**config.mk**
```make
export PLATFORM = ihp-sg13g2
export DESIGN_NAME = pipelined_ctrl_unit
export DESIGN_NICKNAME = d
export VERILOG_FILES = /design/src/rtl/ctrl_pkg.sv /design/src/rtl/ctrl_decode_comb.sv /design/src/rtl/pipelined_ctrl_unit.sv
export SDC_FILE = /design/constraint.sdc
export NUM_CORES = 1
export LEC_CHECK = 0
export BUFFER_PORTS_ARGS = -buffer_cell sg13g2_buf_2
export CAP_MARGIN = 0
export CORE_ASPECT_RATIO = 0.9
export CORE_UTILIZATION = 54
export CTS_CLUSTER_SIZE = 4
export DETAILED_ROUTE_END_ITERATION = 7
export GPL_ROUTABILITY_DRIVEN = 0
export PLACE_DENSITY = 0.86
export RECOVER_POWER = 100
export SLEW_MARGIN = 20
export SYNTH_ARGS = -nofsm -noshare
export SYNTH_HDL_FRONTEND = slang
export SYNTH_SLANG_ARGS = --single-unit
```
**constraint.sdc**
```tcl
create_clock -name clk -period 2.27 [get_ports clk]
set_input_delay 0.1135 -clock clk [delete_from_list [all_inputs] [get_ports clk]]
set_output_delay 0.1135 -clock clk [all_outputs]
set_load 0.01 [all_outputs]
```
**src/rtl/ctrl_pkg.sv**
```systemverilog
// ctrl_pkg: shared definitions for the ID-stage control unit.
// Holds the MIPS opcode encodings, ALU-op and memory-size codes, the FSM
// encoding and the packed control bundle carried from ID into EX.
package ctrl_pkg;

    // Opcode encodings (instr[31:26])
    localparam logic [5:0] OPC_RTYPE = 6'b000000;
    localparam logic [5:0] OPC_J     = 6'b000010;
    localparam logic [5:0] OPC_BEQ   = 6'b000100;
    localparam logic [5:0] OPC_BNE   = 6'b000101;
    localparam logic [5:0] OPC_ADDI  = 6'b001000;
    localparam logic [5:0] OPC_SLTI  = 6'b001010;
    localparam logic [5:0] OPC_ANDI  = 6'b001100;
    localparam logic [5:0] OPC_ORI   = 6'b001101;
    localparam logic [5:0] OPC_XORI  = 6'b001110;
    localparam logic [5:0] OPC_LB    = 6'b100000;
    localparam logic [5:0] OPC_LH    = 6'b100001;
    localparam logic [5:0] OPC_LW    = 6'b100011;
    localparam logic [5:0] OPC_LBU   = 6'b100100;
    localparam logic [5:0] OPC_LHU   = 6'b100101;
    localparam logic [5:0] OPC_LWU   = 6'b100111;
    localparam logic [5:0] OPC_SB    = 6'b101000;
    localparam logic [5:0] OPC_SH    = 6'b101001;
    localparam logic [5:0] OPC_SW    = 6'b101011;

    // ALU-op codes
    localparam logic [1:0] ALU_LDST   = 2'b00;
    localparam logic [1:0] ALU_BRANCH = 2'b01;
    localparam logic [1:0] ALU_RTYPE  = 2'b10;
    localparam logic [1:0] ALU_IMM    = 2'b11;

    // Memory access size codes
    localparam logic [1:0] MEM_BYTE = 2'b00;
    localparam logic [1:0] MEM_HALF = 2'b01;
    localparam logic [1:0] MEM_WORD = 2'b10;

    // Control FSM encoding
    typedef enum logic {
        ST_RUN  = 1'b0,
        ST_HALT = 1'b1
    } state_t;

    // Control bundle registered into the ID/EX boundary
    typedef struct packed {
        logic       reg_dst;
        logic       branch;
        logic       branch_ne;
        logic       jump;
        logic       mem_read;
        logic       mem_write;
        logic       mem_to_reg;
        logic       alu_src;
        logic       reg_write;
        logic [1:0] alu_op;
        logic [1:0] mem_size;
        logic       mem_uns;
    } ctrl_t;

    localparam ctrl_t CTRL_NOP = ctrl_t'(14'h0000);

endpackage

```
**src/rtl/ctrl_decode_comb.sv**
```systemverilog
// ctrl_decode_comb: purely combinational opcode -> control bundle decoder.
// Ports:
//   opcode   in  6   instr[31:26]
//   ctrl     out     decoded control bundle (all zero for unknown opcodes)
//   illegal  out 1   opcode is not in the decode table
//   reads_rt out 1   instruction uses rt as a source (R-type, store, branch)
module ctrl_decode_comb
    import ctrl_pkg::*;
(
    input  logic [5:0] opcode,
    output ctrl_t      ctrl,
    output logic       illegal,
    output logic       reads_rt
);

    // Opcode decode table
    always_comb begin
        ctrl     = CTRL_NOP;
        illegal  = 1'b0;
        reads_rt = 1'b0;
        case (opcode)
            OPC_RTYPE: begin
                ctrl.reg_dst   = 1'b1;
                ctrl.reg_write = 1'b1;
                ctrl.alu_op    = ALU_RTYPE;
                reads_rt       = 1'b1;
            end
            OPC_LB, OPC_LH, OPC_LW, OPC_LBU, OPC_LHU, OPC_LWU: begin
                ctrl.mem_read   = 1'b1;
                ctrl.mem_to_reg = 1'b1;
                ctrl.alu_src    = 1'b1;
                ctrl.reg_write  = 1'b1;
                ctrl.alu_op     = ALU_LDST;
                // opcode[2] marks the unsigned loads; opcode[1:0] the size
                ctrl.mem_uns    = opcode[2];
                case (opcode[1:0])
                    2'b00:   ctrl.mem_size = MEM_BYTE;
                    2'b01:   ctrl.mem_size = MEM_HALF;
                    default: ctrl.mem_size = MEM_WORD;
                endcase
            end
            OPC_SB, OPC_SH, OPC_SW: begin
                ctrl.mem_write = 1'b1;
                ctrl.alu_src   = 1'b1;
                ctrl.alu_op    = ALU_LDST;
                reads_rt       = 1'b1;
                case (opcode[1:0])
                    2'b00:   ctrl.mem_size = MEM_BYTE;
                    2'b01:   ctrl.mem_size = MEM_HALF;
                    default: ctrl.mem_size = MEM_WORD;
                endcase
            end
            OPC_ADDI, OPC_ANDI, OPC_ORI, OPC_XORI, OPC_SLTI: begin
                ctrl.alu_src   = 1'b1;
                ctrl.reg_write = 1'b1;
                ctrl.alu_op    = ALU_IMM;
            end
            OPC_BEQ, OPC_BNE: begin
                ctrl.branch    = 1'b1;
                ctrl.branch_ne = opcode[0];
                ctrl.alu_op    = ALU_BRANCH;
                reads_rt       = 1'b1;
            end
            OPC_J: begin
                ctrl.jump = 1'b1;
            end
            default: begin
                illegal = 1'b1;
            end
        endcase
    end

endmodule

```
**src/rtl/pipelined_ctrl_unit.sv**
```systemverilog
// pipelined_ctrl_unit: ID-stage control for the MIPS pipeline.
// Decodes the IF/ID instruction, resolves flush / HALT / load-use / illegal
// priority and registers the control bundle into the ID/EX boundary.
// Ports:
//   clk, reset          clock, synchronous active-high reset
//   i_valid, i_opcode, i_funct, i_rs, i_rt, i_flush   ID-stage inputs
//   o_stall             combinational hold of PC and IF/ID
//   o_valid, o_* ctrl   registered EX control bundle
//   o_funct, o_rt_ex    registered funct and rt of the EX instruction
//   o_illegal           one-cycle pulse for an illegal opcode turned into a bubble
//   o_halted            FSM is in HALT
module pipelined_ctrl_unit
    import ctrl_pkg::*;
#(
    parameter int         REG_W       = 5,
    parameter int         ALUOP_W     = 2,
    parameter bit         LOAD_USE_EN = 1'b1,
    parameter logic [5:0] HALT_OPC    = 6'b111111
) (
    input  logic               clk,
    input  logic               reset,
    input  logic               i_valid,
    input  logic [5:0]         i_opcode,
    input  logic [5:0]         i_funct,
    input  logic [REG_W-1:0]   i_rs,
    input  logic [REG_W-1:0]   i_rt,
    input  logic               i_flush,
    output logic               o_stall,
    output logic               o_valid,
    output logic               o_reg_dst,
    output logic               o_branch,
    output logic               o_branch_ne,
    output logic               o_jump,
    output logic               o_mem_read,
    output logic               o_mem_write,
    output logic               o_mem_to_reg,
    output logic               o_alu_src,
    output logic               o_reg_write,
    output logic [ALUOP_W-1:0] o_alu_op,
    output logic [1:0]         o_mem_size,
    output logic               o_mem_uns,
    output logic [5:0]         o_funct,
    output logic [REG_W-1:0]   o_rt_ex,
    output logic               o_illegal,
    output logic               o_halted
);

    ctrl_t              dec_ctrl_s;
    logic               dec_illegal_s;
    logic               dec_reads_rt_s;
    logic               hazard_s;
    logic               halt_opc_s;
    logic               stall_s;
    logic               issue_s;
    logic               illegal_pulse_s;
    state_t             next_state_s;

    state_t             state_r;
    ctrl_t              ex_r;
    logic               valid_r;
    logic [5:0]         funct_r;
    logic [REG_W-1:0]   rt_r;
    logic               illegal_r;

    ctrl_decode_comb u_decode (
        .opcode   (i_opcode),
        .ctrl     (dec_ctrl_s),
        .illegal  (dec_illegal_s),
        .reads_rt (dec_reads_rt_s)
    );

    // Load in EX whose destination is a source of the ID instruction
    always_comb begin
        hazard_s = LOAD_USE_EN && valid_r && ex_r.mem_read
                   && (rt_r != {REG_W{1'b0}})
                   && ((rt_r == i_rs) || ((rt_r == i_rt) && dec_reads_rt_s));
        halt_opc_s = (i_opcode == HALT_OPC);
    end

    // Per-cycle priority: HALT holds everything, then flush, empty slot,
    // hazard, HALT opcode, illegal opcode, normal issue
    always_comb begin
        stall_s         = 1'b0;
        issue_s         = 1'b0;
        illegal_pulse_s = 1'b0;
        next_state_s    = state_r;
        if (state_r == ST_HALT) begin
            stall_s      = 1'b1;
            next_state_s = ST_HALT;
        end else if (i_flush) begin
            issue_s = 1'b0;
        end else if (!i_valid) begin
            issue_s = 1'b0;
        end else if (hazard_s) begin
            stall_s = 1'b1;
        end else if (halt_opc_s) begin
            next_state_s = ST_HALT;
        end else if (dec_illegal_s) begin
            illegal_pulse_s = 1'b1;
        end else begin
            issue_s = 1'b1;
        end
    end

    // ID/EX boundary and FSM state; non-issue cycles load a full bubble
    always_ff @(posedge clk) begin
        if (reset) begin
            state_r   <= ST_RUN;
            ex_r      <= CTRL_NOP;
            valid_r   <= 1'b0;
            funct_r   <= 6'b000000;
            rt_r      <= {REG_W{1'b0}};
            illegal_r <= 1'b0;
        end else begin
            state_r   <= next_state_s;
            ex_r      <= issue_s ? dec_ctrl_s : CTRL_NOP;
            valid_r   <= issue_s;
            funct_r   <= issue_s ? i_funct : 6'b000000;
            rt_r      <= issue_s ? i_rt : {REG_W{1'b0}};
            illegal_r <= illegal_pulse_s;
        end
    end

    assign o_stall      = stall_s;
    assign o_valid      = valid_r;
    assign o_reg_dst    = ex_r.reg_dst;
    assign o_branch     = ex_r.branch;
    assign o_branch_ne  = ex_r.branch_ne;
    assign o_jump       = ex_r.jump;
    assign o_mem_read   = ex_r.mem_read;
    assign o_mem_write  = ex_r.mem_write;
    assign o_mem_to_reg = ex_r.mem_to_reg;
    assign o_alu_src    = ex_r.alu_src;
    assign o_reg_write  = ex_r.reg_write;
    // Wider ALU-op fields zero-fill the reserved upper bits
    assign o_alu_op     = ALUOP_W'(ex_r.alu_op);
    assign o_mem_size   = ex_r.mem_size;
    assign o_mem_uns    = ex_r.mem_uns;
    assign o_funct      = funct_r;
    assign o_rt_ex      = rt_r;
    assign o_illegal    = illegal_r;
    assign o_halted     = (state_r == ST_HALT);

endmodule

```
==> reports/metrics.csv, run 1 <==
metric,value,unit
yosysWarnings,1,
dpl_worst_slack,652.6,ps
ant_nets,0,
tightest_slew,593.3,ps
dp_hpwl,4439,um
holdPathStages,2,
vias,1344,
well_tap_count,0,
drive_gt1_share,12.61,%
min_delay_worst_endpoint,o_halted$_SDFF_PP0_,
ios,55,
grt_max_degree,9,
syn_area,0.002526,mm^2
grt_pass1_wl,8524,um
die_h,99.88,um
postCtsHoldBufs,0,
antennaDiodeCount,0,
num_rows,16,
routedWlPerCell,22.58,um
required,2330,ps
htree_levels,2,
cpLargestDelayFamily,simple AND/OR/NAND/NOR gates,
r2r_slack,600,ps
antenna_found_initial,0,
crit_top_cell,buf_1,
cts_resized,0,
die_area,0.01070,mm^2
drv_slew,0,
fin_ws,604.3,ps
min_path_type,primary input to register,
max-vdd-ir-drop,3.397,mV
r2r-start,o_rt_ex[4]$_SDFF_PP0_,
areaGrowthSynthToFinish,25.50,%
finalHoldViolations,0,
fin_skew,4.873,ps
drt_iter0_drc,182,
yosys_register_bits,27,
critPathMaxFanout,8,
overflow,0,
relSlewSlack,76.34,%
syn_inst,152,
start_util,58.39,%
multiInputGateArea,985.2,um^2
syn_area_per_cell,16.62,um^2
outcome,finished clean,
fin_setup_tns,0,ps
grt_pass1_vias,1302,
mostFrequentLayoutCells,"buf_1 (37), dfrbpq_1 (27), tiehi (27)",
ys_seq_area_share,52.37,%
postCtsSetupRepairBufs,0,
fill_cells,219,
rsz0062_at_grt,no,
post-route-min-period,1666,ps
synth_cell_types,25,
worstRegToRegCells,7,
cpPeakStageDelay,280,ps
endpoint_kind,register,
period_share,73.38,%
drv_fanout,0,
cts_buffers,5,
leakagePower,83.08,nW
criticalPathCategory,register to register,
crit_slowest_cell,nor4_1,
cts.sinks,27,
timing.fmax,0.6004,GHz
cap_violations,0,
startpoint_type,register,
cts_root_buffer,buf_4,
die_x,107.1,um
place.port_buffers,54,
cellPowerDensity,282.8,mW/mm^2
clk_pin_slew_worst_paths,50,ps
hold_start,reset,
arrival,1720,ps
core_area,0.004326,mm^2
largest_reg_flops,6,
cts_buffer_depth,2,
clk_latency,190,ps
final_common_cell,buf_1,
drt-pass1-iter-count,4,
r2r_end,o_funct[1]$_SDFF_PP0_,
cts_tree,done,
drcViolationCount,0,
fin_nets,265,
wirelength,5375,um
track_usage,7.412,%
path_buf_inv,2,
seqCellArea,0.001323,mm^2
setup_violations,0,
cp_cell_sequence,nor4_1 > a221oi_1 > nand2_1 > nand3_1 > buf_1 > buf_1 > nor3_1,
viasPerCell,5.647,
-- metal layers --
layer   wire (um)  track usage (%)  up-vias
Metal1          -                -      688
Metal2       3060            21.48      584
Metal3       1984            9.668       67
Metal4        282          0.04619        5
Metal5         47                0        -
-- power by group --
| group | internal [mW] | switching, mW |
|---|---|---|
| Sequential | 0.647 | 0.00158 |
| Combinational | 0.0293 | 0.0413 |
| Clock | 0.0828 | 0.0946 |
| Total | 0.759 | 0.137 |
-- cell usage after synthesis --
library cell	number	share of area (%)
or4_1	1	0.57
o21ai_1	6	2.2
nor2_1	8	2.3
nor4_2	2	1.7
a221oi_1	3	1.7
inv_1	17	3.7
and2_1	4	1.4
nand4_1	2	0.86
a21oi_1	6	2.2
buf_8	1	0.93
nor4_1	10	4.3
or3_1	2	1.0
nand3_1	4	1.4
nand2b_1	3	1.1
buf_1	4	1.1
xor2_1	8	4.6
tiehi	1	0.29
nor2b_1	5	1.8
nand2_1	7	2.0
xnor2_1	1	0.57
nor3_1	22	7.9
buf_4	3	1.7
a21o_1	3	1.5
or2_1	2	0.72
dfrbpq_1	27	52
-- worst max-delay path by stage --
stage / from / end / slack (ps) / cells after the start
4_1_cts: o_rt_ex[4]$_SDFF_PP0_ / o_funct[1]$_SDFF_PP0_ / 620 / 7
2_1_floorplan: o_rt_ex[2]$_SDFF_PP0_ / o_funct[0]$_SDFF_PP0_ / 1050 / 6
6_report: o_rt_ex[4]$_SDFF_PP0_ / o_funct[1]$_SDFF_PP0_ / 600 / 7
3_3_place_gp: o_rt_ex[4]$_SDFF_PP0_ / o_funct[1]$_SDFF_PP0_ / 780 / 7
5_1_grt: o_rt_ex[4]$_SDFF_PP0_ / o_funct[1]$_SDFF_PP0_ / 450 / 7
3_5_place_dp: o_rt_ex[4]$_SDFF_PP0_ / o_funct[1]$_SDFF_PP0_ / 650 / 7
-- per-stage QoR --
stage	hold WS [ps]	total power [mW]	instance area (um^2)	util, %	cells
4_1_cts	30.62	0.9037	3244	75.00	238
2_1_floorplan	169.4	0.6975	2714	-	178
6_report	39.37	0.8965	3170	73.28	238
3_3_place_gp	237.1	0.7246	3166	73.20	232
3_5_place_dp	241.8	0.7277	3166	73.20	232
5_1_grt	24.26	0.9291	3170	73.28	238
-- cell type report --
cell class                      instances  share of cell area, %
Multi-Input combinational cell         99                  31.08
Sequential cell                        27                  41.73
Inverter                               17                  2.919
Tie cell                               27                  6.182
Clock buffer                            5                  2.290
Timing Repair Buffer                   62                  15.63
Clock inverter                          1                 0.1717
-- logic make-up (layout without fill, tap and decap cells) --
group	Yosys count	in the layout	share of synthesized area [%]
compound gates	18	18	7.543
xor+xnor	9	9	5.172
buf+inv	25	85	7.471
flops	27	27	52.37
other cells	1	27	0.2874
simple gates	72	72	27.16
Note: power is estimated with default switching activity, not from simulation.
==> run 2, diff against run 1 <==
--- a/config.mk
+++ b/config.mk
@@ -8,11 +8,11 @@
 export BUFFER_PORTS_ARGS = -buffer_cell sg13g2_buf_2
 export CAP_MARGIN = 0
 export CORE_ASPECT_RATIO = 0.9
-export CORE_UTILIZATION = 54
+export CORE_UTILIZATION = 50
 export CTS_CLUSTER_SIZE = 4
 export DETAILED_ROUTE_END_ITERATION = 7
 export GPL_ROUTABILITY_DRIVEN = 0
-export PLACE_DENSITY = 0.86
+export PLACE_DENSITY = 0.8
 export RECOVER_POWER = 100
 export SLEW_MARGIN = 20
 export SYNTH_ARGS = -nofsm -noshare
==> constraint.sdc (replaced) <==
create_clock -name clk -period 1.65 [get_ports clk]
set_input_delay 0.0825 -clock clk [delete_from_list [all_inputs] [get_ports clk]]
set_output_delay 0.0825 -clock clk [all_outputs]
set_load 0.01 [all_outputs]
==> run 2 against run 1 <==
Clock skew increased by 7.3 ps. Combinational power up 39%. Non-clock buffer count rose by 2. Final cell count is 0.84% higher. Critical path type unchanged. First-iteration DRC count is 58% lower. Sequential share of layout area is 0.45 points lower. Via count down 8.8%. Clock power grew 39%. Clock-buffer cell count is the same. Routed wire length is 6.7% lower. Utilization down 6.3 points.
==> reports/metrics.csv, run 2 (same netlist as run 1, synthesis figures left out) <==
metric,value,unit
outcome,finished clean,
post-route-min-period,1422,ps
clk_pin_slew_worst_paths,60,ps
dp_hpwl,4188,um
arrival,1470,ps
cts_tree,done,
grt_pass1_vias,1280,
timing.fmax,0.7031,GHz
drv_slew,0,
vias,1226,
cap_violations,0,
antenna_found_initial,0,
leakagePower,107.4,nW
cts_buffer_depth,2,
setup_violations,0,
drt_iter0_drc,77,
cts_root_buffer,buf_4,
path_buf_inv,1,
core_area,0.004781,mm^2
ant_nets,0,
cpPeakStageDelay,250,ps
mostFrequentLayoutCells,"buf_1 (38), dfrbpq_1 (27), tiehi (27)",
cpLargestDelayFamily,simple AND/OR/NAND/NOR gates,
drcViolationCount,0,
postCtsSetupRepairBufs,0,
crit_slowest_cell,nor4_1,
wirelength,5014,um
finalNonFillerCells,240,
relSlewSlack,84.80,%
period_share,86.20,%
die_area,0.01126,mm^2
max-vdd-ir-drop,2.578,mV
num_rows,17,
critPathMaxFanout,8,
cp_cell_sequence,nor4_1 > a221oi_1 > nand2_1 > nand3_1 > buf_1 > nor3_1,
required,1700,ps
place.port_buffers,54,
finalPower,1.236,mW
overflow,0,
cts_buffers,5,
cts.sinks,27,
drt-pass1-iter-count,4,
die_h,102.4,um
tightest_slew,381.2,ps
cellPowerDensity,385.7,mW/mm^2
fin_setup_tns,0,ps
start_util,52.83,%
viasPerCell,5.108,
ios,55,
min_path_type,primary input to register,
die_x,109.9,um
clk_latency,200,ps
final_common_cell,buf_1,
rsz0062_at_grt,no,
fin_skew,12.21,ps
largest_reg_flops,6,
dp.cells,233,
fill_cells,268,
r2r_slack,230,ps
drive_gt1_share,12.92,%
htree_levels,2,
criticalPathCategory,register to register,
fin_nets,267,
grt_pass1_wl,7999,um
finalHoldViolations,0,
startpoint_type,register,
well_tap_count,0,
endpoint_kind,register,
antennaDiodeCount,0,
drv_fanout,0,
grt_max_degree,9,
routedWlPerCell,20.89,um
areaGrowthSynthToFinish,26.87,%
track_usage,6.328,%
run 2: cell types whose count changed in the layout (fill, tap and decap cells not counted), sizes merged:
cell / delta
buf: +1
dlygate4sd3: +1
run 2: path summary, 6_finish.rpt:
path | from | end | cells past startpoint
worst max register to register | o_rt_ex[0]$_SDFF_PP0_ | o_funct[4]$_SDFF_PP0_ | 6
worst max-delay path | o_rt_ex[0]$_SDFF_PP0_ | o_funct[4]$_SDFF_PP0_ | 6
worst min register to register | o_halted$_SDFF_PP0_ | o_halted$_SDFF_PP0_ | 2
worst min-delay path | i_funct[0] | o_funct[0]$_SDFF_PP0_ | 3
run 2: area by class of cell:
cell class / instances / area (um^2) / share of cell area, %
inverter: 17 / 92.53 / 2.888
sequential: 27 / 1323 / 41.28
tie: 27 / 196.0 / 6.116
clock inverter: 1 / 5.443 / 0.1699
timing repair buffer: 64 / 518.9 / 16.19
clock buffer: 5 / 72.58 / 2.265
multi-input combinational: 99 / 996.1 / 31.09
run 2: worst reg2reg max path, delay by kind of cell (launching register included):
kind                   cells  stage delay (ps)
DFF                        1              220
buffers and inverters      1              200
and+or+nand+nor            4              700
AOI/OAI and AO/OA          1              160
run 2: routing by layer:
layer   global-route usage [%]  routed length [um]  up-vias
Metal1                       -                   -      692
Metal2                   16.69                2858      529
Metal3                   9.565                2144        5
Metal4                       0                  12        0
Metal5                       0                   0        -
run 2: power breakdown:
| group | total (mW) | internal [mW] | switching, mW |
|---|---|---|---|
| sequential | 0.892 | 0.890 | 0.00190 |
| combinational | 0.0983 | 0.0420 | 0.0563 |
| clock | 0.246 | 0.114 | 0.132 |
run 2: per-stage QoR:
step	setup slack (ps)	instance area [um^2]	utilization [%]	hold WS, ps
final	227.8	3204	67.02	42.28
after global routing	77.26	3204	67.02	38.39
after CTS	243.5	3251	68.01	2.073
after detailed placement	272.6	3173	66.38	213.0
after global placement	322.3	3173	66.38	212.6
after floorplan	430.1	2714	-	138.4
run 2: timing repair:
| item | CTS | global route |
|---|---|---|
| gates resized for setup | 0 | 0 |
| hold buffers | 0 | 1 |
| hold endpoints to repair | 0 | 1 |
| setup endpoints to repair | 0 | 0 |
==> run 3, diff against run 2 <==
--- a/config.mk
+++ b/config.mk
@@ -7,7 +7,6 @@
 export LEC_CHECK = 0
 export BUFFER_PORTS_ARGS = -buffer_cell sg13g2_buf_2
 export CAP_MARGIN = 0
-export CORE_ASPECT_RATIO = 0.9
 export CORE_UTILIZATION = 50
 export CTS_CLUSTER_SIZE = 4
 export DETAILED_ROUTE_END_ITERATION = 7
==> run 3 against run 2 <==
Combinational power down 2%. Routed wire length is 1.1% lower. Via count down 0.41%. Fmax fell by 3.0%. Clock power grew 3%. Largest cell class unchanged.
==> reports/metrics.csv, run 3 (same netlist as run 1, synthesis figures left out) <==
metric,value,unit
max-vdd-ir-drop,1.862,mV
track_usage,6.637,%
viasPerCell,5.088,
drt-pass1-iter-count,4,
worstRegToRegCells,6,
grt_pass1_vias,1291,
clk_pin_slew_worst_paths,50,ps
r2r_end,o_rt_ex[3]$_SDFF_PP0_,
use_metal2,18.54,%
post-route-min-period,1466,ps
required,1710,ps
vias,1221,
cp_cell_sequence,nor4_1 > a221oi_1 > nand2_1 > nand3_1 > buf_1 > nor3_1,
gr-usage-metal3,9.199,%
holdPathStages,3,
startpoint_type,register,
drv_slew,0,
leakagePower,107.8,nW
drive_gt1_share,12.92,%
outcome,finished clean,
ios,55,
num_rows,18,
setup_violations,0,
cts_resized,0,
routedWlPerCell,20.65,um
cts_tree,done,
crit_slowest_cell,nor4_1,
path_buf_inv,1,
min_delay_worst_endpoint,o_funct[0]$_SDFF_PP0_,
cap_violations,0,
r2r_slack,180,ps
wirelength,4957,um
criticalPathCategory,register to register,
endpoint_kind,register,
fill_cells,276,
critPathMaxFanout,7,
cts_buffers,5,
min_path_type,primary input to register,
timing.fmax,0.6822,GHz
finalNonFillerCells,240,
fin_skew,9.333,ps
cts_root_buffer,buf_4,
arrival,1520,ps
hold_start,i_funct[0],
dp.cells,233,
tightest_slew,388.2,ps
fin_setup_tns,0,ps
rsz0062_at_grt,no,
cpLargestDelayFamily,simple AND/OR/NAND/NOR gates,
grt-busiest-layer,Metal2,
overflow,0,
dp_hpwl,4048,um
die_x,106.1,um
drv_fanout,0,
metal4_usage,0,%
cellPowerDensity,387.3,mW/mm^2
cts.sinks,27,
well_tap_count,0,
areaGrowthSynthToFinish,26.87,%
htree_levels,2,
grt_max_degree,9,
mostFrequentLayoutCells,"buf_1 (38), dfrbpq_1 (27), tiehi (27)",
core_area,0.004801,mm^2
antennaDiodeCount,0,
place.port_buffers,54,
largest_reg_flops,6,
finalHoldViolations,0,
drt_iter0_drc,82,
cts_buffer_depth,2,
die_h,106.1,um
period_share,88.84,%
cpPeakStageDelay,260,ps
r2r-start,o_rt_ex[4]$_SDFF_PP0_,
die_area,0.01125,mm^2
ant_nets,0,
final_common_cell,buf_1,
drcViolationCount,0,
fin_nets,267,
antenna_found_initial,0,
grt_pass1_wl,8085,um
relSlewSlack,84.52,%
clk_latency,200,ps
start_util,52.61,%
-- run 3: worst register-to-register path, stage by stage (launching register included) --
cell      delay [ps]
dfrbpq_1         220
nor4_1           260
a221oi_1         160
nand2_1          100
nand3_1          250
buf_1            180
nor3_1           140
-- run 3: routing by layer --
layer,share of wire (%),vias up,wire [um]
Metal5,0,-,0
Metal4,1.6,0,79
Metal3,41,18,2019
Metal2,58,512,2858
Metal1,-,691,-
-- run 3: power breakdown --
part	total, mW	switching [mW]	internal (mW)
Sequential	0.891	0.00197	0.889
Combinational	0.0968	0.0549	0.0420
Clock	0.253	0.139	0.114
Total	1.24	0.196	1.05
-- run 3: final cells by class --
cell class	instances	area, um^2	share of cell area, %
sequential	27	1323	41.28
multi-input combinational	99	996.1	31.09
timing repair buffer	64	518.9	16.19
tie	27	196.0	6.116
inverter	17	92.53	2.888
clock buffer	5	72.58	2.265
clock inverter	1	5.443	0.1699
-- run 3: how the worst max path moves through the flow --
stage                                     start                     end  slack [ps]  cells past startpoint
after CTS                 o_rt_ex[4]$_SDFF_PP0_   o_rt_ex[3]$_SDFF_PP0_         200                      6
final                     o_rt_ex[4]$_SDFF_PP0_   o_rt_ex[3]$_SDFF_PP0_         180                      6
after global placement    o_rt_ex[4]$_SDFF_PP0_  o_reg_write$_SDFF_PP0_         320                      6
after detailed placement  o_rt_ex[4]$_SDFF_PP0_   o_rt_ex[3]$_SDFF_PP0_         210                      6
after floorplan           o_rt_ex[2]$_SDFF_PP0_   o_funct[0]$_SDFF_PP0_         430                      6
after global routing      o_rt_ex[3]$_SDFF_PP0_   o_funct[3]$_SDFF_PP0_          50                      6
-- run 3: per-stage QoR --
stage	total power, mW	utilization (%)	instance area (um^2)	worst slack [ps]	hold WS (ps)
2_1_floorplan	0.9596	-	2714	430.1	138.4
3_3_place_gp	0.9989	66.10	3173	317.1	209.7
3_5_place_dp	0.9997	66.10	3173	213.9	215.6
4_1_cts	1.250	68.07	3268	196.8	25.00
5_1_grt	1.285	66.74	3204	45.06	23.54
6_report	1.241	66.74	3204	184.2	32.13
-- run 3: repair_timing --
action	in CTS	in global routing
hold buffers	1	0
endpoints found under the hold margin	1	0
setup buffers	0	0
